Note: the PDK is modified. The flow below ran on IHP SG13G2 with a modified .lib file, in which the cells' delays, pin capacitances and power were randomly rescaled. The results are therefore not those of the original IHP SG13G2. The other PDK files (.lef, .gds, wire RC) are unchanged.

### config.mk
export PLATFORM = ihp-sg13g2
export DESIGN_NAME = iic_bus_arbiter
export DESIGN_NICKNAME = d
export VERILOG_FILES = /design/src/rtl/iic_arb_pkg.sv /design/src/rtl/iic_req_slot.sv /design/src/rtl/iic_bus_arbiter.sv
export SDC_FILE = /design/constraint.sdc
export NUM_CORES = 1
export LEC_CHECK = 0
export BUFFER_PORTS_ARGS = -buffer_cell sg13g2_buf_2
export CORE_ASPECT_RATIO = 0.6
export CORE_MARGIN = 20
export CORE_UTILIZATION = 40
export CTS_CLUSTER_DIAMETER = 100
export CTS_CLUSTER_SIZE = 7
export DETAILED_ROUTE_END_ITERATION = 8
export LIB_FILES = /design/modified/sg13g2_stdcell_typ_1p20V_25C.lib
export PLACE_DENSITY = 0.67
export SLEW_MARGIN = 20
export SYNTH_ARGS = -nofsm -noshare
export SYNTH_HDL_FRONTEND = slang
export SYNTH_HIERARCHICAL = 1
export SYNTH_SLANG_ARGS = --single-unit
### constraint.sdc
create_clock -name clk -period 1.55 [get_ports clk]
set_input_delay 0.155 -clock clk [delete_from_list [all_inputs] [get_ports clk]]
set_output_delay 0.155 -clock clk [all_outputs]
set_load 0.01 [all_outputs]
### src/rtl/iic_arb_pkg.sv
// iic_arb_pkg -- shared definitions for the two-client iic_drive arbiter.
//   arb_state_e : one-hot arbiter FSM state encoding
//   REQ_NUM     : number of clients sharing the master
//   BYTE_NUM_W  : width of the byte-count field of a request
//   WORD_ADDR_W : width of the register-address field of a request
package iic_arb_pkg;

  localparam int REQ_NUM     = 2;
  localparam int BYTE_NUM_W  = 4;
  localparam int WORD_ADDR_W = 8;

  typedef enum logic [4:0] {
    S_IDLE      = 5'b00001,
    S_ISSUE     = 5'b00010,
    S_WAIT_LOW  = 5'b00100,
    S_WAIT_DONE = 5'b01000,
    S_DONE      = 5'b10000
  } arb_state_e;

endpackage

### src/rtl/iic_req_slot.sv
// iic_req_slot -- one client's request holding register plus pending flag.
//   clk, rst       : clock, synchronous active-high reset
//   start_i        : request pulse; fields are captured when ready_o is high
//   rw_flag_i, byte_num_i, word_addr_i, wdata_i : request fields
//   owner_busy_i   : arbiter is busy serving this client
//   clear_i        : arbiter has consumed the pending request
//   ready_o        : client may issue a new request
//   pending_o      : a captured request awaits service
//   rw_flag_o, byte_num_o, word_addr_o, wdata_o : captured fields
module iic_req_slot
  import iic_arb_pkg::*;
#(
  parameter int P_DATA_W = 48
) (
  input  logic                   clk,
  input  logic                   rst,
  input  logic                   start_i,
  input  logic                   rw_flag_i,
  input  logic [BYTE_NUM_W-1:0]  byte_num_i,
  input  logic [WORD_ADDR_W-1:0] word_addr_i,
  input  logic [P_DATA_W-1:0]    wdata_i,
  input  logic                   owner_busy_i,
  input  logic                   clear_i,
  output logic                   ready_o,
  output logic                   pending_o,
  output logic                   rw_flag_o,
  output logic [BYTE_NUM_W-1:0]  byte_num_o,
  output logic [WORD_ADDR_W-1:0] word_addr_o,
  output logic [P_DATA_W-1:0]    wdata_o
);

  logic                   pending_q, pending_d;
  logic                   rw_flag_q, rw_flag_d;
  logic [BYTE_NUM_W-1:0]  byte_num_q, byte_num_d;
  logic [WORD_ADDR_W-1:0] word_addr_q, word_addr_d;
  logic [P_DATA_W-1:0]    wdata_q, wdata_d;
  logic                   accept;

  // A client stays blocked until its transaction has fully completed,
  // including the done cycle, so a start coincident with done is dropped.
  assign ready_o = !pending_q && !owner_busy_i;
  assign accept  = start_i && ready_o;

  always_comb begin
    pending_d   = pending_q;
    rw_flag_d   = rw_flag_q;
    byte_num_d  = byte_num_q;
    word_addr_d = word_addr_q;
    wdata_d     = wdata_q;
    if (clear_i) begin
      pending_d = 1'b0;
    end
    if (accept) begin
      pending_d   = 1'b1;
      rw_flag_d   = rw_flag_i;
      byte_num_d  = byte_num_i;
      word_addr_d = word_addr_i;
      wdata_d     = wdata_i;
    end
  end

  always_ff @(posedge clk) begin
    if (rst) begin
      pending_q   <= 1'b0;
      rw_flag_q   <= 1'b0;
      byte_num_q  <= '0;
      word_addr_q <= '0;
      wdata_q     <= '0;
    end else begin
      pending_q   <= pending_d;
      rw_flag_q   <= rw_flag_d;
      byte_num_q  <= byte_num_d;
      word_addr_q <= word_addr_d;
      wdata_q     <= wdata_d;
    end
  end

  assign pending_o   = pending_q;
  assign rw_flag_o   = rw_flag_q;
  assign byte_num_o  = byte_num_q;
  assign word_addr_o = word_addr_q;
  assign wdata_o     = wdata_q;

endmodule

### src/rtl/iic_bus_arbiter.sv
// iic_bus_arbiter -- shares one iic_drive master between two clients.
// Requests are held per client, granted round-robin, sequenced through the
// master's start/ready handshake and completed back to the owning client.
// A watchdog and a lost-start detector free the bus if the master hangs.
//   clk, rst           : clock, synchronous active-high reset
//   reqN_*  (N = 0,1)  : client request fields in, ready/done/status/read data out
//   m_*                : iic_drive handshake, fields and returned status/data
module iic_bus_arbiter
  import iic_arb_pkg::*;
#(
  parameter int P_TIMEOUT_CYC  = 50_000,
  parameter int P_LOW_WAIT_MAX = 8,
  parameter int P_DATA_W       = 48
) (
  input  logic                   clk,
  input  logic                   rst,
  input  logic                   req0_start,
  input  logic                   req0_rw_flag,
  input  logic [BYTE_NUM_W-1:0]  req0_byte_num,
  input  logic [WORD_ADDR_W-1:0] req0_word_addr,
  input  logic [P_DATA_W-1:0]    req0_wdata,
  output logic                   req0_ready,
  output logic [P_DATA_W-1:0]    req0_rdata,
  output logic                   req0_rdata_valid,
  output logic                   req0_done,
  output logic                   req0_ack_error,
  output logic                   req0_timeout,
  input  logic                   req1_start,
  input  logic                   req1_rw_flag,
  input  logic [BYTE_NUM_W-1:0]  req1_byte_num,
  input  logic [WORD_ADDR_W-1:0] req1_word_addr,
  input  logic [P_DATA_W-1:0]    req1_wdata,
  output logic                   req1_ready,
  output logic [P_DATA_W-1:0]    req1_rdata,
  output logic                   req1_rdata_valid,
  output logic                   req1_done,
  output logic                   req1_ack_error,
  output logic                   req1_timeout,
  output logic                   m_start,
  input  logic                   m_ready,
  output logic                   m_rw_flag,
  output logic [BYTE_NUM_W-1:0]  m_byte_num,
  output logic [WORD_ADDR_W-1:0] m_word_addr,
  output logic [P_DATA_W-1:0]    m_wdata,
  input  logic [P_DATA_W-1:0]    m_rdata,
  input  logic                   m_rdata_valid,
  input  logic                   m_ack_error
);

  localparam int WD_W  = $clog2(P_TIMEOUT_CYC + 1);
  localparam int LOW_W = $clog2(P_LOW_WAIT_MAX + 1);
  localparam logic [WD_W-1:0]  WD_LAST  = WD_W'(P_TIMEOUT_CYC - 1);
  localparam logic [LOW_W-1:0] LOW_LAST = LOW_W'(P_LOW_WAIT_MAX - 1);

  arb_state_e             state_q, state_d;
  logic                   grant_q, grant_d;
  logic                   last_grant_q, last_grant_d;
  logic                   err_q, err_d;
  logic                   timeout_q, timeout_d;
  logic [WD_W-1:0]        wd_q, wd_d;
  logic [LOW_W-1:0]       low_q, low_d;
  logic                   m_start_q, m_start_d;
  logic                   m_rw_flag_q, m_rw_flag_d;
  logic [BYTE_NUM_W-1:0]  m_byte_num_q, m_byte_num_d;
  logic [WORD_ADDR_W-1:0] m_word_addr_q, m_word_addr_d;
  logic [P_DATA_W-1:0]    m_wdata_q, m_wdata_d;

  logic                   busy;
  logic                   wd_hit;
  logic                   sel;
  logic [REQ_NUM-1:0]     start_v, rw_in_v, ready_v, pending_v, clear_v, owner_v, rw_slot_v;
  logic [BYTE_NUM_W-1:0]  byte_num_in   [REQ_NUM];
  logic [BYTE_NUM_W-1:0]  byte_num_slot [REQ_NUM];
  logic [WORD_ADDR_W-1:0] addr_in       [REQ_NUM];
  logic [WORD_ADDR_W-1:0] addr_slot     [REQ_NUM];
  logic [P_DATA_W-1:0]    wdata_in      [REQ_NUM];
  logic [P_DATA_W-1:0]    wdata_slot    [REQ_NUM];

  assign start_v        = {req1_start, req0_start};
  assign rw_in_v        = {req1_rw_flag, req0_rw_flag};
  assign byte_num_in[0] = req0_byte_num;
  assign byte_num_in[1] = req1_byte_num;
  assign addr_in[0]     = req0_word_addr;
  assign addr_in[1]     = req1_word_addr;
  assign wdata_in[0]    = req0_wdata;
  assign wdata_in[1]    = req1_wdata;

  assign busy   = (state_q != S_IDLE);
  assign wd_hit = (wd_q == WD_LAST);

  generate
    for (genvar gi = 0; gi < REQ_NUM; gi++) begin : g_slot
      assign owner_v[gi] = busy && (int'(grant_q) == gi);

      iic_req_slot #(
        .P_DATA_W (P_DATA_W)
      ) u_slot (
        .clk          (clk),
        .rst          (rst),
        .start_i      (start_v[gi]),
        .rw_flag_i    (rw_in_v[gi]),
        .byte_num_i   (byte_num_in[gi]),
        .word_addr_i  (addr_in[gi]),
        .wdata_i      (wdata_in[gi]),
        .owner_busy_i (owner_v[gi]),
        .clear_i      (clear_v[gi]),
        .ready_o      (ready_v[gi]),
        .pending_o    (pending_v[gi]),
        .rw_flag_o    (rw_slot_v[gi]),
        .byte_num_o   (byte_num_slot[gi]),
        .word_addr_o  (addr_slot[gi]),
        .wdata_o      (wdata_slot[gi])
      );
    end
  endgenerate

  always_comb begin
    state_d       = state_q;
    grant_d       = grant_q;
    last_grant_d  = last_grant_q;
    err_d         = err_q;
    timeout_d     = timeout_q;
    wd_d          = wd_q;
    low_d         = low_q;
    m_start_d     = 1'b0;
    m_rw_flag_d   = m_rw_flag_q;
    m_byte_num_d  = m_byte_num_q;
    m_word_addr_d = m_word_addr_q;
    m_wdata_d     = m_wdata_q;
    clear_v       = '0;
    // With both pending, the client not served last wins; otherwise the
    // single pending client is picked.
    sel           = (pending_v == 2'b11) ? ~last_grant_q : pending_v[1];

    unique case (state_q)
      S_IDLE: begin
        if (|pending_v) begin
          grant_d       = sel;
          m_rw_flag_d   = rw_slot_v[sel];
          m_byte_num_d  = byte_num_slot[sel];
          m_word_addr_d = addr_slot[sel];
          m_wdata_d     = wdata_slot[sel];
          wd_d          = '0;
          state_d       = S_ISSUE;
        end
      end
      S_ISSUE: begin
        wd_d = wd_q + 1'b1;
        if (wd_hit) begin
          // Master never became ready: the request is dropped, not retried.
          clear_v[grant_q] = 1'b1;
          last_grant_d     = grant_q;
          timeout_d        = 1'b1;
          state_d          = S_DONE;
        end else if (m_ready) begin
          m_start_d        = 1'b1;
          clear_v[grant_q] = 1'b1;
          last_grant_d     = grant_q;
          wd_d             = '0;
          low_d            = '0;
          state_d          = S_WAIT_LOW;
        end
      end
      S_WAIT_LOW: begin
        wd_d = wd_q + 1'b1;
        if (wd_hit) begin
          timeout_d = 1'b1;
          state_d   = S_DONE;
        end else if (!m_ready) begin
          state_d = S_WAIT_DONE;
        end else if (low_q == LOW_LAST) begin
          // Master ignored the start pulse.
          timeout_d = 1'b1;
          state_d   = S_DONE;
        end else begin
          low_d = low_q + 1'b1;
        end
      end
      S_WAIT_DONE: begin
        wd_d = wd_q + 1'b1;
        if (m_ack_error) begin
          err_d = 1'b1;
        end
        if (wd_hit) begin
          timeout_d = 1'b1;
          state_d   = S_DONE;
        end else if (m_ready) begin
          state_d = S_DONE;
        end
      end
      S_DONE: begin
        err_d     = 1'b0;
        timeout_d = 1'b0;
        state_d   = S_IDLE;
      end
      default: begin
        state_d = S_IDLE;
      end
    endcase
  end

  always_ff @(posedge clk) begin
    if (rst) begin
      state_q       <= S_IDLE;
      grant_q       <= 1'b0;
      last_grant_q  <= 1'b1;
      err_q         <= 1'b0;
      timeout_q     <= 1'b0;
      wd_q          <= '0;
      low_q         <= '0;
      m_start_q     <= 1'b0;
      m_rw_flag_q   <= 1'b0;
      m_byte_num_q  <= '0;
      m_word_addr_q <= '0;
      m_wdata_q     <= '0;
    end else begin
      state_q       <= state_d;
      grant_q       <= grant_d;
      last_grant_q  <= last_grant_d;
      err_q         <= err_d;
      timeout_q     <= timeout_d;
      wd_q          <= wd_d;
      low_q         <= low_d;
      m_start_q     <= m_start_d;
      m_rw_flag_q   <= m_rw_flag_d;
      m_byte_num_q  <= m_byte_num_d;
      m_word_addr_q <= m_word_addr_d;
      m_wdata_q     <= m_wdata_d;
    end
  end

  assign m_start     = m_start_q;
  assign m_rw_flag   = m_rw_flag_q;
  assign m_byte_num  = m_byte_num_q;
  assign m_word_addr = m_word_addr_q;
  assign m_wdata     = m_wdata_q;

  assign req0_ready       = ready_v[0];
  assign req1_ready       = ready_v[1];
  assign req0_rdata       = m_rdata;
  assign req1_rdata       = m_rdata;
  assign req0_rdata_valid = m_rdata_valid && owner_v[0];
  assign req1_rdata_valid = m_rdata_valid && owner_v[1];
  assign req0_done        = (state_q == S_DONE) && !grant_q;
  assign req1_done        = (state_q == S_DONE) && grant_q;
  assign req0_ack_error   = req0_done && err_q;
  assign req1_ack_error   = req1_done && err_q;
  assign req0_timeout     = req0_done && timeout_q;
  assign req1_timeout     = req1_done && timeout_q;

endmodule

### ihp-sg13g2_excerpts/config.mk
# From ihp-sg13g2/config.mk (excerpt)
# A value set with ?= is a default, which the design's own settings replace.
export DONT_USE_CELLS += \
sg13g2_lgcp_1 \
sg13g2_sighold \
sg13g2_slgcp_1 \
sg13g2_dfrbp_2
export IO_PLACER_V ?= Metal2
export IO_PLACER_H ?= Metal3
export CORE_MARGIN ?= 17.5
export PLACE_DENSITY ?= 0.65
export MIN_ROUTING_LAYER    ?= Metal2
export MAX_ROUTING_LAYER    ?= Metal5
### ihp-sg13g2_excerpts/tech.lef
# From ihp-sg13g2/lef/sg13g2_tech.lef (excerpt)
LAYER Metal1
  TYPE ROUTING ;
  DIRECTION HORIZONTAL ;
  PITCH 0.42 ;
  WIDTH 0.16 ;
END Metal1
LAYER Metal2
  TYPE ROUTING ;
  DIRECTION VERTICAL ;
  PITCH 0.48 ;
  WIDTH 0.20 ;
END Metal2
LAYER Metal3
  TYPE ROUTING ;
  DIRECTION HORIZONTAL ;
  PITCH 0.42 ;
  WIDTH 0.20 ;
END Metal3
LAYER Metal4
  TYPE ROUTING ;
  DIRECTION VERTICAL ;
  PITCH 0.48 ;
  WIDTH 0.20 ;
END Metal4
LAYER Metal5
  TYPE ROUTING ;
  DIRECTION HORIZONTAL ;
  PITCH 0.42 ;
  WIDTH 0.20 ;
END Metal5
# From ihp-sg13g2/lef/sg13g2_stdcell.lef (excerpt)
SITE CoreSite
  CLASS CORE ;
  SIZE 0.48 BY 3.78 ;
END CoreSite
### ihp-sg13g2_excerpts/setRC.tcl
# From ihp-sg13g2/setRC.tcl (excerpt)
# Resistance in kohm and capacitance in pF, per um of wire. Final timing uses extracted values instead.
set_layer_rc -layer Metal2 -resistance 2.53519E-03 -capacitance 1.69121E-04
set_layer_rc -layer Metal3 -resistance 1.54329E-03 -capacitance 1.82832E-04
set_layer_rc -layer Metal4 -resistance 6.31424E-04 -capacitance 1.66454E-04
set_layer_rc -layer Metal5 -resistance 6.84051E-04 -capacitance 8.57431E-05
set_wire_rc -signal -resistance 2.07259E-03 -capacitance 1.73072E-04
set_wire_rc -clock -resistance 2.48603E-03 -capacitance 1.44812E-04
### ihp-sg13g2_excerpts/modified/cells.lib
/* Modified .lib (not the original IHP SG13G2 values) */
/* Excerpt of the modified library that the flow read. It holds, for a selection of cell families,
   the type with the most total area after synthesis. It also covers part of the worst setup path
   after layout. Some of that path's arcs have their delay table, with only the index points near
   the path's slews and loads. Where several tables fit an arc's edges, the slowest sets its delay;
   tables that set no delay on this path are left out. The other tables are samples, cut to their
   first index points. Everything else is left out. */
/* /design/modified/sg13g2_stdcell_typ_1p20V_25C.lib (modified) */
library (sg13g2_stdcell_typ_1p20V_25C) {
  delay_model : table_lookup;
  capacitive_load_unit (1,pf);
  leakage_power_unit : "1pW";
  time_unit : "1ns";
  voltage_unit : "1V";
  nom_voltage : 1.2;
  power_lut_template (POWER_7x7ds1) {
    variable_1 : input_transition_time;
    variable_2 : total_output_net_capacitance;
  }
  lu_table_template (TIMING_DELAY_7x7ds1) {
    variable_1 : input_net_transition;
    variable_2 : total_output_net_capacitance;
  }
  power_lut_template (passive_POWER_7x1ds1) {
    variable_1 : input_transition_time;
  }
  cell (sg13g2_a21oi_1) {
    area : 9.072;
    cell_leakage_power : 171.716;
    pin (Y) {
      direction : "output";
      function : "!((A1*A2)+B1)";
      timing () {
        related_pin : "A1";
        timing_sense : negative_unate;
        timing_type : combinational;
        cell_rise (TIMING_DELAY_7x7ds1) {
          index_1 ("0.0186, 0.0966, 0.174");
          index_2 ("0.001, 0.0234, 0.039");
          values ( \
            "0.0417501, 0.159046, 0.239175", \
            "0.0646565, 0.187934, 0.268441", \
            "0.0771956, 0.212222, 0.293753" \
          );
        }
      }
    }
    pin (A1) {
      direction : "input";
      capacitance : 0.00259197;
    }
    pin (A2) {
      direction : "input";
      capacitance : 0.00262256;
    }
    pin (B1) {
      direction : "input";
      capacitance : 0.00247533;
    }
  }
  cell (sg13g2_and2_1) {
    area : 9.072;
    cell_leakage_power : 203.663;
    pin (X) {
      direction : "output";
      function : "(A*B)";
      timing () {
        related_pin : "B";
        timing_sense : positive_unate;
        timing_type : combinational;
        cell_fall (TIMING_DELAY_7x7ds1) {
          index_1 ("0.0966, 0.174, 0.3294");
          index_2 ("0.001, 0.0234");
          values ( \
            "0.0691298, 0.110062", \
            "0.085812, 0.127701", \
            "0.109491, 0.153849" \
          );
        }
      }
    }
    pin (A) {
      direction : "input";
      capacitance : 0.00205947;
    }
    pin (B) {
      direction : "input";
      capacitance : 0.00205426;
    }
  }
  cell (sg13g2_buf_1) {
    area : 7.2576;
    cell_leakage_power : 135.69;
    pin (X) {
      direction : "output";
      function : "A";
    }
    pin (A) {
      direction : "input";
      capacitance : 0.00203705;
    }
  }
  cell (sg13g2_buf_8) {
    area : 23.5872;
    pin (X) {
      direction : "output";
      function : "A";
      timing () {
        related_pin : "A";
        timing_sense : positive_unate;
        timing_type : combinational;
        cell_rise (TIMING_DELAY_7x7ds1) {
          index_1 ("0.0966, 0.174");
          index_2 ("0.001, 0.1872");
          values ( \
            "0.0899314, 0.160987", \
            "0.113545, 0.186486" \
          );
        }
      }
    }
    pin (A) {
      direction : "input";
      capacitance : 0.0077092;
    }
  }
  cell (sg13g2_dfrbpq_1) {
    area : 48.9888;
    cell_leakage_power : 893.403;
    pin (Q) {
      direction : "output";
      function : "IQ";
      timing () {
        related_pin : "CLK";
        timing_sense : non_unate;
        timing_type : rising_edge;
        cell_fall (TIMING_DELAY_7x7ds1) {
          index_1 ("0.0186, 0.0966, 0.174");
          index_2 ("0.001, 0.0234, 0.039");
          values ( \
            "0.180513, 0.244668, 0.285165", \
            "0.224516, 0.288818, 0.329476", \
            "0.254097, 0.318365, 0.358978" \
          );
        }
      }
    }
    pin (CLK) {
      direction : "input";
      capacitance : 0.00196647;
      internal_power () {
        rise_power (passive_POWER_7x1ds1) {
          index_1 ("0.0186, 0.0966");
          values ( \
            "0.00662808, 0.0063963" \
          );
        }
      }
    }
    pin (D) {
      direction : "input";
      capacitance : 0.00100793;
    }
    pin (RESET_B) {
      direction : "input";
      capacitance : 0.00361153;
    }
    ff (IQ,IQN) {
      clear : "RESET_B'";
      clocked_on : "CLK";
      next_state : "D";
    }
  }
  cell (sg13g2_inv_1) {
    area : 5.4432;
    cell_leakage_power : 77.4939;
    pin (Y) {
      direction : "output";
      function : "!(A)";
      timing () {
        related_pin : "A";
        timing_sense : negative_unate;
        timing_type : combinational;
        cell_rise (TIMING_DELAY_7x7ds1) {
          index_1 ("0.0186, 0.0966, 0.174");
          index_2 ("0.001, 0.0234, 0.039");
          values ( \
            "0.0170687, 0.0704644, 0.106354", \
            "0.0330617, 0.105725, 0.143044", \
            "0.0410512, 0.133655, 0.175327" \
          );
        }
      }
    }
    pin (A) {
      direction : "input";
      capacitance : 0.00215059;
    }
  }
  cell (sg13g2_mux2_1) {
    area : 18.144;
    cell_leakage_power : 371.972;
    pin (X) {
      direction : "output";
      function : "(!S*A0)+(S*A1)";
      timing () {
        related_pin : "S";
        timing_sense : negative_unate;
        timing_type : combinational;
        when : "(A0 * !A1)";
        cell_fall (TIMING_DELAY_7x7ds1) {
          index_1 ("0.0966, 0.174");
          index_2 ("0.001, 0.0234, 0.039");
          values ( \
            "0.187471, 0.259417, 0.298928", \
            "0.21066, 0.282477, 0.322151" \
          );
        }
      }
      internal_power () {
        related_pin : "S";
        rise_power (POWER_7x7ds1) {
          index_1 ("0.0186, 0.0966, 0.174");
          index_2 ("0.001, 0.0234, 0.039");
          values ( \
            "0.00707988, 0.00737675, 0.0073982", \
            "0.00700864, 0.00729045, 0.007336", \
            "0.0069843, 0.00721089, 0.00725894" \
          );
        }
      }
    }
    pin (A0) {
      direction : "input";
      capacitance : 0.00214102;
    }
    pin (A1) {
      direction : "input";
      capacitance : 0.00222115;
    }
    pin (S) {
      direction : "input";
      capacitance : 0.00388874;
    }
  }
  cell (sg13g2_nand2_1) {
    area : 7.2576;
    cell_leakage_power : 210.426;
    pin (Y) {
      direction : "output";
      function : "!(A*B)";
    }
    pin (A) {
      direction : "input";
      capacitance : 0.00282821;
    }
    pin (B) {
      direction : "input";
      capacitance : 0.00291856;
    }
  }
  cell (sg13g2_nand3_1) {
    area : 9.072;
    pin (Y) {
      direction : "output";
      function : "!(A*B*C)";
      timing () {
        related_pin : "C";
        timing_sense : negative_unate;
        timing_type : combinational;
        cell_fall (TIMING_DELAY_7x7ds1) {
          index_1 ("0.0186, 0.0966, 0.174");
          index_2 ("0.001, 0.0234, 0.039");
          values ( \
            "0.0571511, 0.192513, 0.285443", \
            "0.0828929, 0.223763, 0.317191", \
            "0.099889, 0.250183, 0.344842" \
          );
        }
      }
    }
    pin (A) {
      direction : "input";
      capacitance : 0.00282217;
    }
    pin (B) {
      direction : "input";
      capacitance : 0.0029493;
    }
    pin (C) {
      direction : "input";
      capacitance : 0.00291959;
    }
  }
  cell (sg13g2_nor2_2) {
    area : 10.8864;
    pin (Y) {
      direction : "output";
      function : "!(A+B)";
      timing () {
        related_pin : "B";
        timing_sense : negative_unate;
        timing_type : combinational;
        cell_rise (TIMING_DELAY_7x7ds1) {
          index_1 ("0.0186, 0.0966, 0.174");
          index_2 ("0.001, 0.0234, 0.039");
          values ( \
            "0.0205002, 0.0655494, 0.0956835", \
            "0.034046, 0.0879397, 0.118751", \
            "0.0410164, 0.106665, 0.140201" \
          );
        }
      }
    }
    pin (A) {
      direction : "input";
      capacitance : 0.00574529;
    }
    pin (B) {
      direction : "input";
      capacitance : 0.00554828;
    }
  }
  cell (sg13g2_nor2b_1) {
    area : 9.072;
    cell_leakage_power : 251.398;
    pin (Y) {
      direction : "output";
      function : "!(A+!B_N)";
      internal_power () {
        related_pin : "B_N";
        rise_power (POWER_7x7ds1) {
          index_1 ("0.0186, 0.0966, 0.174");
          index_2 ("0.001, 0.0234, 0.039");
          values ( \
            "0.00432218, 0.00448787, 0.00447604", \
            "0.00422349, 0.00443557, 0.00452837", \
            "0.00419045, 0.00438524, 0.00439201" \
          );
        }
      }
    }
    pin (A) {
      direction : "input";
      capacitance : 0.00289425;
    }
    pin (B_N) {
      direction : "input";
      capacitance : 0.00224327;
    }
  }
  cell (sg13g2_nor3_2) {
    area : 16.3296;
    pin (Y) {
      direction : "output";
      function : "!(A+B+C)";
      timing () {
        related_pin : "B";
        timing_sense : negative_unate;
        timing_type : combinational;
        cell_rise (TIMING_DELAY_7x7ds1) {
          index_1 ("0.0966, 0.174");
          index_2 ("0.001, 0.0468");
          values ( \
            "0.0589008, 0.197002", \
            "0.0685113, 0.214286" \
          );
        }
      }
    }
    pin (A) {
      direction : "input";
      capacitance : 0.00570209;
    }
    pin (B) {
      direction : "input";
      capacitance : 0.00569428;
    }
    pin (C) {
      direction : "input";
      capacitance : 0.00551613;
    }
  }
  cell (sg13g2_o21ai_1) {
    area : 9.072;
    cell_leakage_power : 212.755;
    pin (Y) {
      direction : "output";
      function : "!((A1+A2)*B1)";
      timing () {
        related_pin : "A1";
        timing_sense : negative_unate;
        timing_type : combinational;
        cell_rise (TIMING_DELAY_7x7ds1) {
          index_1 ("0.0186, 0.0966");
          index_2 ("0.001, 0.0234");
          values ( \
            "0.0668415, 0.223627", \
            "0.0953483, 0.256032" \
          );
        }
      }
    }
    pin (A1) {
      direction : "input";
      capacitance : 0.0023938;
    }
    pin (A2) {
      direction : "input";
      capacitance : 0.00237183;
    }
    pin (B1) {
      direction : "input";
      capacitance : 0.00227884;
    }
  }
  cell (sg13g2_or4_1) {
    area : 14.5152;
    cell_leakage_power : 162.583;
    pin (X) {
      direction : "output";
      function : "(A+B+C+D)";
      timing () {
        related_pin : "A";
        timing_sense : positive_unate;
        timing_type : combinational;
        cell_rise (TIMING_DELAY_7x7ds1) {
          index_1 ("0.0186, 0.0966");
          index_2 ("0.001, 0.0234");
          values ( \
            "0.0493115, 0.100149", \
            "0.0807599, 0.131486" \
          );
        }
      }
    }
    pin (A) {
      direction : "input";
      capacitance : 0.00199264;
    }
    pin (B) {
      direction : "input";
      capacitance : 0.00192281;
    }
    pin (C) {
      direction : "input";
      capacitance : 0.00189758;
    }
    pin (D) {
      direction : "input";
      capacitance : 0.00183436;
    }
  }
  cell (sg13g2_tiehi) {
    area : 7.2576;
    cell_leakage_power : 135.294;
    pin (L_HI) {
      direction : "output";
      function : "1";
    }
  }
  cell (sg13g2_xor2_1) {
    area : 14.5152;
    cell_leakage_power : 395.508;
    pin (X) {
      direction : "output";
      function : "(A^B)";
      timing () {
        related_pin : "A";
        timing_sense : non_unate;
        timing_type : combinational;
        cell_rise (TIMING_DELAY_7x7ds1) {
          index_1 ("0.0186, 0.0966");
          index_2 ("0.001, 0.0234, 0.039");
          values ( \
            "0.0722332, 0.23452, 0.345671", \
            "0.107428, 0.275233, 0.386745" \
          );
        }
      }
    }
    pin (A) {
      direction : "input";
      capacitance : 0.00574527;
    }
    pin (B) {
      direction : "input";
      capacitance : 0.00513561;
    }
  }
}
Results with the modified .lib:
## Word-level counts from Yosys, hierarchy flattened

Cells that the tools add are included.

| cells by class | value |
|---|---|
| muxes and demuxes | 50 |
| shift-type cells | 0 |
| equal/unequal tests | 22 |
| bitwise operators | 4 |
| reductions and logical operators | 38 |
| divide/modulo/power cells | 0 |
| $lt $le $gt $ge | 4 |
| multiply operators | 0 |
| add/sub/neg operators | 2 |

Operators with widths:

| cell | number |
|---|---|
| 48-bit two-way mux | 3 |
| 16-bit two-way mux | 3 |
| 16-bit one-hot mux with 3 select lines | 1 |
| 5-bit two-way mux | 8 |
| 4-bit two-way mux | 8 |
| 8-bit two-way mux | 3 |
| 5-bit one-hot mux with 4 select lines | 1 |
| 16-bit by 1-bit adder with 16-bit output, second input constant | 1 |
| 16-bit equality test, second input constant | 1 |
| 1-bit two-way mux | 16 |
| 1-bit logical AND | 15 |
| 2-bit inequality test, second input constant | 7 |
| 3-bit inequality test, second input constant | 4 |
| 2-bit nonzero test | 5 |
| 4-bit one-hot mux with 2 select lines | 1 |
| 2-bit AND reduction | 4 |
| 4-bit AND reduction | 2 |
| 2-bit two-way mux | 3 |
| 6-bit AND reduction | 1 |
| 3-bit nonzero test | 2 |
| 2-bit OR reduction | 3 |
| 5-bit by 1-bit equality test with 1-bit output, second input constant | 1 |
| 5-bit by 2-bit equality test with 1-bit output, second input constant | 1 |
| 5-bit by 3-bit equality test with 1-bit output, second input constant | 1 |
| other kinds (18) | 25 |

| word-level totals | value |
|---|---|
| memories kept | 0 |
| bits in writable memories | 0 |
| memory bits (read-only) | 0 |
| bits in registers | 215 |
| output and inout port bits | 168 |
| input port bits | 177 |
| word-level logic and storage cells | 142 |
| bits in latches | 0 |

## Depth between registers and ports, before layout

| logic depth | value |
|---|---|
| depth in word-level cells | 9 |
| mapped depth | 9 |
| gate-level depth less buffers | 7 |

## By module

The synthesis kept the hierarchy.

Modules (own cells, without submodules):

| module | cells each | seq. area each (um2) | instances | area an instance (um2) |
|---|---|---|---|---|
| iic_req_slot | 272 | 3,037.3 | 2 | 5,771.6 |
| iic_bus_arbiter | 715 | 4,458.0 | 1 | 10,425.3 |

## Least setup slack after synthesis

OpenSTA, ideal clock, no wires.

| timing | value |
|---|---|
| path kind | flip-flop to flip-flop |
| from | register state_q[2] |
| to | register g_slot[1].u_slot.byte_num_q[0] |
| setup slack | 0.433 ns |
| setup time | 0.143 ns |
| required time | 1.407 ns |
| period minus slack after synthesis | 1.117 ns |
| data arrival time | 0.974 ns |
| stages on the path, launching flop included | 10 |
| buffers on the path | 3 |
| cells stage by stage | dfrbpq_1 buf_4 nor3_2 nand3_1 and2_1 nor2_2 and2_2 buf_16 buf_16 mux2_1 |

| between the ends | value |
|---|---|
| cells in the longest elaborated chain, start to end | 5 |

RTL lines:

| element | line | text |
|---|---|---|
| start: declaration | iic_bus_arbiter.sv:55 | `arb_state_e state_q, state_d;` |
| start signal: assignment | iic_bus_arbiter.sv:217 | `state_q <= state_d;` |
| 5-bit by 1-bit inequality test with 1-bit output | iic_bus_arbiter.sv:88 | `assign busy = (state_q != S_IDLE);` |
| 1-bit logical AND | iic_bus_arbiter.sv:93 | `assign owner_v[gi] = busy && (int'(grant_q) == gi);` |
| via owner_v[1] | iic_bus_arbiter.sv:71 | `logic [REQ_NUM-1:0] start_v, rw_in_v, ready_v, pending_v, clear_v, owner_v, rw_slot_v;` |
| 1-bit zero test | iic_req_slot.sv:41 | `assign ready_o = !pending_q && !owner_busy_i;` |
| 1-bit logical AND | iic_req_slot.sv:41 |  |
| via req1_ready | iic_bus_arbiter.sv:33 | `output logic req1_ready,` |
| 1-bit logical AND | iic_req_slot.sv:42 | `assign accept = start_i && ready_o;` |
| end signal: assignment | iic_req_slot.sv:72 | `byte_num_q <= byte_num_d;` |
| end: declaration | iic_req_slot.sv:34 | `logic [BYTE_NUM_W-1:0] byte_num_q, byte_num_d;` |

The timed path passes the listed nets, and every way through them passes these cells.
A chain may end at the register's enable or synchronous reset.

## Final worst setup path

| timing | value |
|---|---|
| from | register state_q[1] |
| to | register g_slot[1].u_slot.wdata_q[41] |

| between the ends | value |
|---|---|
| cells in the longest elaborated chain, start to end | 5 |

RTL lines:

| element | line | text |
|---|---|---|
| 5-bit by 1-bit inequality test with 1-bit output | iic_bus_arbiter.sv:88 |  |
| 1-bit logical AND | iic_bus_arbiter.sv:93 |  |
| via owner_v[1] | iic_bus_arbiter.sv:71 |  |
| 1-bit zero test | iic_req_slot.sv:41 |  |
| 1-bit logical AND | iic_req_slot.sv:41 |  |
| 1-bit logical AND | iic_req_slot.sv:42 |  |
| end signal: assignment | iic_req_slot.sv:74 | `wdata_q <= wdata_d;` |
| end: declaration | iic_req_slot.sv:36 | `logic [P_DATA_W-1:0] wdata_q, wdata_d;` |

The timed path passes the listed nets, and every way through them passes these cells.

## The excerpt's cells in the synthesized netlist

Cells by type:

| library cell | number | area of all instances (um2) |
|---|---|---|
| dfrbpq_1 | 215 | 10,532.6 |
| mux2_1 | 181 | 3,284.1 |
| nor2b_1 | 313 | 2,839.5 |
| buf_1 | 137 | 994.3 |
| a21oi_1 | 35 | 317.5 |
| o21ai_1 | 32 | 290.3 |
| and2_1 | 22 | 199.6 |
| nand2_1 | 18 | 130.6 |
| buf_8 | 5 | 117.9 |
| inv_1 | 18 | 98.0 |
| nand3_1 | 10 | 90.7 |
| nor3_2 | 2 | 32.7 |
| or4_1 | 2 | 29.0 |
| xor2_1 | 2 | 29.0 |
| nor2_2 | 2 | 21.8 |
| tiehi | 3 | 21.8 |
| types not in the excerpt (20) | 262 | 2,939.1 |
| total | 1,259 | 21,968.5 |

## Slew, load and delay along the final worst setup path

Extracted parasitics: loads include the wires, and delays are computed at the effective capacitance, not at the whole load.

| start of the path | value |
|---|---|
| path kind | flip-flop to flip-flop |
| clock arrival at the launching flip-flop | 0.2356 ns |

Arcs:

| library cell | pins | edge in and out | input wire delay (ns) | input transition (ns) | fanout | load capacitance (pF) | cell delay (ns) |
|---|---|---|---|---|---|---|---|
| dfrbpq_1 | CLK -> Q | rise -> fall | 0.0000 | 0.0206 | 7 | 0.0328 | 0.2698 |
| nor3_2 | B -> Y | fall -> rise | 0.0004 | 0.1236 | 4 | 0.0182 | 0.1151 |
| nand3_1 | C -> Y | rise -> fall | 0.0002 | 0.0994 | 3 | 0.0089 | 0.1333 |
| and2_1 | B -> X | fall -> fall | 0.0000 | 0.1150 | 2 | 0.0099 | 0.0894 |
| nor2_2 | B -> Y | fall -> rise | 0.0001 | 0.0303 | 3 | 0.0100 | 0.0412 |
| and2_2 | B -> X | rise -> rise | 0.0000 | 0.0408 | 8 | 0.0648 | 0.1408 |
| buf_8 | A -> X | rise -> rise | 0.0007 | 0.1006 | 6 | 0.0335 | 0.1034 |
| buf_1 | A -> X | rise -> rise | 0.0008 | 0.0314 | 7 | 0.0351 | 0.1472 |
| mux2_1 | S -> X | rise -> fall | 0.0005 | 0.1426 | 1 | 0.0038 | 0.2101 |

| end of the path | value |
|---|---|
| data arrival time | 1.4887 ns |
| required time | 1.6434 ns |
| setup slack | 0.1547 ns |

Results with the modified .lib:
==> impl_metrics.tcl <==
set metrics [dict create \
    wire_per_inst_um 26.5 \
    final_antenna_net_count 0 \
    fmax_ghz 0.717 \
    path_cells "nor3_2 -> nand3_1 -> and2_1 -> nor2_2 -> and2_2 -> buf_8 -> buf_1 -> mux2_1" \
    worstSetupStartpointType "flip-flop" \
    die_h_um 222 \
    final_common_cell "nor2b_1" \
    ys_types 36 \
    skew_ns 0.00524 \
    fp.dieArea_sq_um 75900 \
    finalNetCount 1830 \
    ioPinCount 345 \
    viasPerCell 5.31 \
    tapCellCount 0 \
    path_max_fanout 8 \
    layout_common_cells "nor2b_1 (313), dfrbpq_1 (215), tiehi (215)" \
    ys_ff_latch 215 \
    drc 0 \
    antenna_cells 0 \
    maxSlewViolCount 0 \
    grt_setup_unrepaired "no" \
    final_hold_viol_count 0 \
    multi_input_area_sq_um 9170 \
    grt_pass1_wl_um 66600 \
    synth.avg_cell_area_sq_um 17.4 \
    core_area_sq_um 53600 \
    hpwlAfterDp_um 34700 \
    post-route-util_pct 48.8 \
    placed_cells 1610 \
    final_cells 1653 \
    hp-class "in2reg" \
    p_comb_share_pct 16.3 \
    max_slew_margin_pct 85.8 \
    synthCells 1259 \
    r2r_start "state_q[1]$_SDFFE_PP0P_" \
    wl_metal2_um 22500 \
    wl_metal4_um 526 \
    nFillCells 3115 \
    fin_hold_ws_ns 0.0951 \
    htree_levels 3 \
    intPower_mw 10.3 \
    clk_pin_slew_ns 0.02 \
    max_stage_delay_ns 0.27 \
    io_buffers 200 \
    wl_metal3_um 20700 \
    maxCapViolations 0 \
    firstDrtPassIters 4 \
    p_total_mw 13.0 \
    status "complete, no violations" \
    clock-sinks 215 \
    p_sw_share_pct 20.9 \
    period_share_pct 90.0 \
    initial_core_util_pct 41.0 \
    ctsHoldBuffers 0 \
    cp_slowest_cell "dfrbpq_1" \
    first_global_vias 9757 \
    p_sw_mw 2.73 \
    min_period_ns 1.40 \
    yosysSeqAreaShare_pct 47.9 \
    cellLeakagePower_nw 4100 \
    hold_start "m_ack_error" \
    numCtsBuffers 41 \
    drt-initial-drc-count 343 \
    postCtsSetupRepairBufs 0 \
    critPathKind "reg2reg" \
    p_seq_share_pct 39.5 \
    via_count 8771 \
    cp_data_required_time_ns 1.64 \
    cp.arrival_ns 1.49 \
    grt_max_degree 9 \
    cts_resized 0 \
    yosysWarnings 5 \
    cts-root-buf "buf_16" \
    seqCellArea_sq_um 10500 \
    wl_um 43800 \
    power_density_nw_per_um2 497 \
    ir_worst_vdd_uv 5920 \
    endpoint_kind "flip-flop" \
    grtUsageTotal_pct 7.50 \
    antenna_found_initial 0 \
    synth_area_sq_um 22000 \
    area_growth_pct 19.3 \
    tns_ns 0 \
    drive_above_1_share_pct 16.9 \
    gp_congestion 0.552 \
    grt-ovfl-total 0 \
    rows 47 \
    die_x_um 343 \
    worstMarginPinSlew_ns 0.356 \
    worstSetupStartpoint "state_q[1]$_SDFFE_PP0P_" \
    setup_viol 0 \
    clock_latency_ns 0.24 \
    clock_path_buffers 3 \
    tritoncts "done" \
    p_clk_share_pct 44.3 \
    drv_fanout 0 \
]
## synth_stat cells
cell type	instances	share of area (%)
nor2_2	2	0.099
buf_1	137	4.5
nor3_1	78	3.2
a21oi_2	3	0.20
mux2_1	181	15
a21oi_1	35	1.4
or4_2	1	0.074
or3_1	1	0.058
o21ai_1	32	1.3
nand2b_1	5	0.21
buf_4	6	0.40
and3_1	1	0.058
nor2_1	77	2.5
mux2_2	2	0.18
nor2b_1	313	13
dfrbpq_1	215	48
nand3b_1	7	0.40
a22oi_1	6	0.30
and4_1	4	0.26
buf_16	14	2.9
nor4_1	3	0.15
or4_1	2	0.13
nor3_2	2	0.15
buf_8	5	0.54
and2_2	2	0.099
buf_2	34	1.4
inv_1	18	0.45
or2_1	3	0.12
and2_1	22	0.91
nand4_1	12	0.59
nand3_1	10	0.41
nand2_1	18	0.59
xor2_1	2	0.13
nor4_2	1	0.099
a21o_1	2	0.12
tiehi	3	0.099
## path summary, 6_finish.rpt
path                                               end  slack, ns  depth (start not counted)
max          g_slot[1].u_slot/wdata_o[41]$_SDFFE_PP0P_       0.15                          8
min                                 err_q$_SDFFE_PP0P_        0.1                          3
max reg2reg  g_slot[1].u_slot/wdata_o[41]$_SDFFE_PP0P_       0.15                          8
min reg2reg                   m_wdata[18]$_SDFFE_PP0P_       0.29                          2
## worst max-delay path: cells and delay by family (launching register included)
kind / cells / cell delay, ns
and+or+nand+nor: 5 / 0.52
DFF: 1 / 0.27
buffers and inverters: 2 / 0.25
muxes: 1 / 0.21
## layout make-up
type	count	area share, %
Clock buffer	41	7.10
Clock inverter	2	0.0831
Inverter	18	0.374
Multi-Input combinational cell	827	35.0
Sequential cell	215	40.2
Tie cell	215	5.96
Timing Repair Buffer	335	11.3
## routing by layer
| layer | up-vias | GRT usage (%) | share of wire (%) |
|---|---|---|---|
| Metal1 | 4798 | - | - |
| Metal5 | - | 0 | 0 |
| Metal2 | 3880 | 17.5 | 52 |
| Metal3 | 93 | 12.9 | 47 |
| Metal4 | 0 | 0.0286 | 1.2 |
## flip-flops by register name, indices dropped and copies added (netlist names)
signal                     count
m_rw_flag                      1
g_slot.u_slot/rw_flag_o        2
wd_q                          16
m_start                        1
g_slot.u_slot/byte_num_o       8
last_grant_q                   1
grant_q                        1
g_slot.u_slot/wdata_o         96
g_slot.u_slot/pending_o        2
m_word_addr                    8
err_q                          1
m_byte_num                     4
timeout_q                      1
m_wdata                       48
low_q                          4
g_slot.u_slot/word_addr_o     16
state_q                        5
## through the flow
stage | cell area [sq um] | worst slack, ns
after global routing | 26200 | 0.0389
after global placement | 24300 | 0.187
final | 26200 | 0.155
after detailed placement | 24300 | 0.176
after CTS | 26200 | 0.160
after floorplan | 23500 | 0.433
## cells by family after synthesis
family / share of synthesized area [%]
other: 0.0991
DFF: 47.9
AOI/OAI and AO/OA: 3.38
buffers and inverters: 10.2
and+or+nand+nor: 23.1
muxes: 15.1
xor gates and xnor gates: 0.132
## power groups by stage
| stage | combinational [mW] | clock, mW | sequential, mW |
|---|---|---|---|
| 2_1_floorplan | 1.62 | 0 | 5.16 |
| 3_3_place_gp | 2.09 | 0 | 5.16 |
| 3_5_place_dp | 2.12 | 0 | 5.18 |
| 4_1_cts | 2.14 | 5.84 | 5.15 |
| 5_1_grt | 2.34 | 6.08 | 5.19 |
| 6_report | 2.12 | 5.77 | 5.14 |
Power figures use the tool's default switching activity.
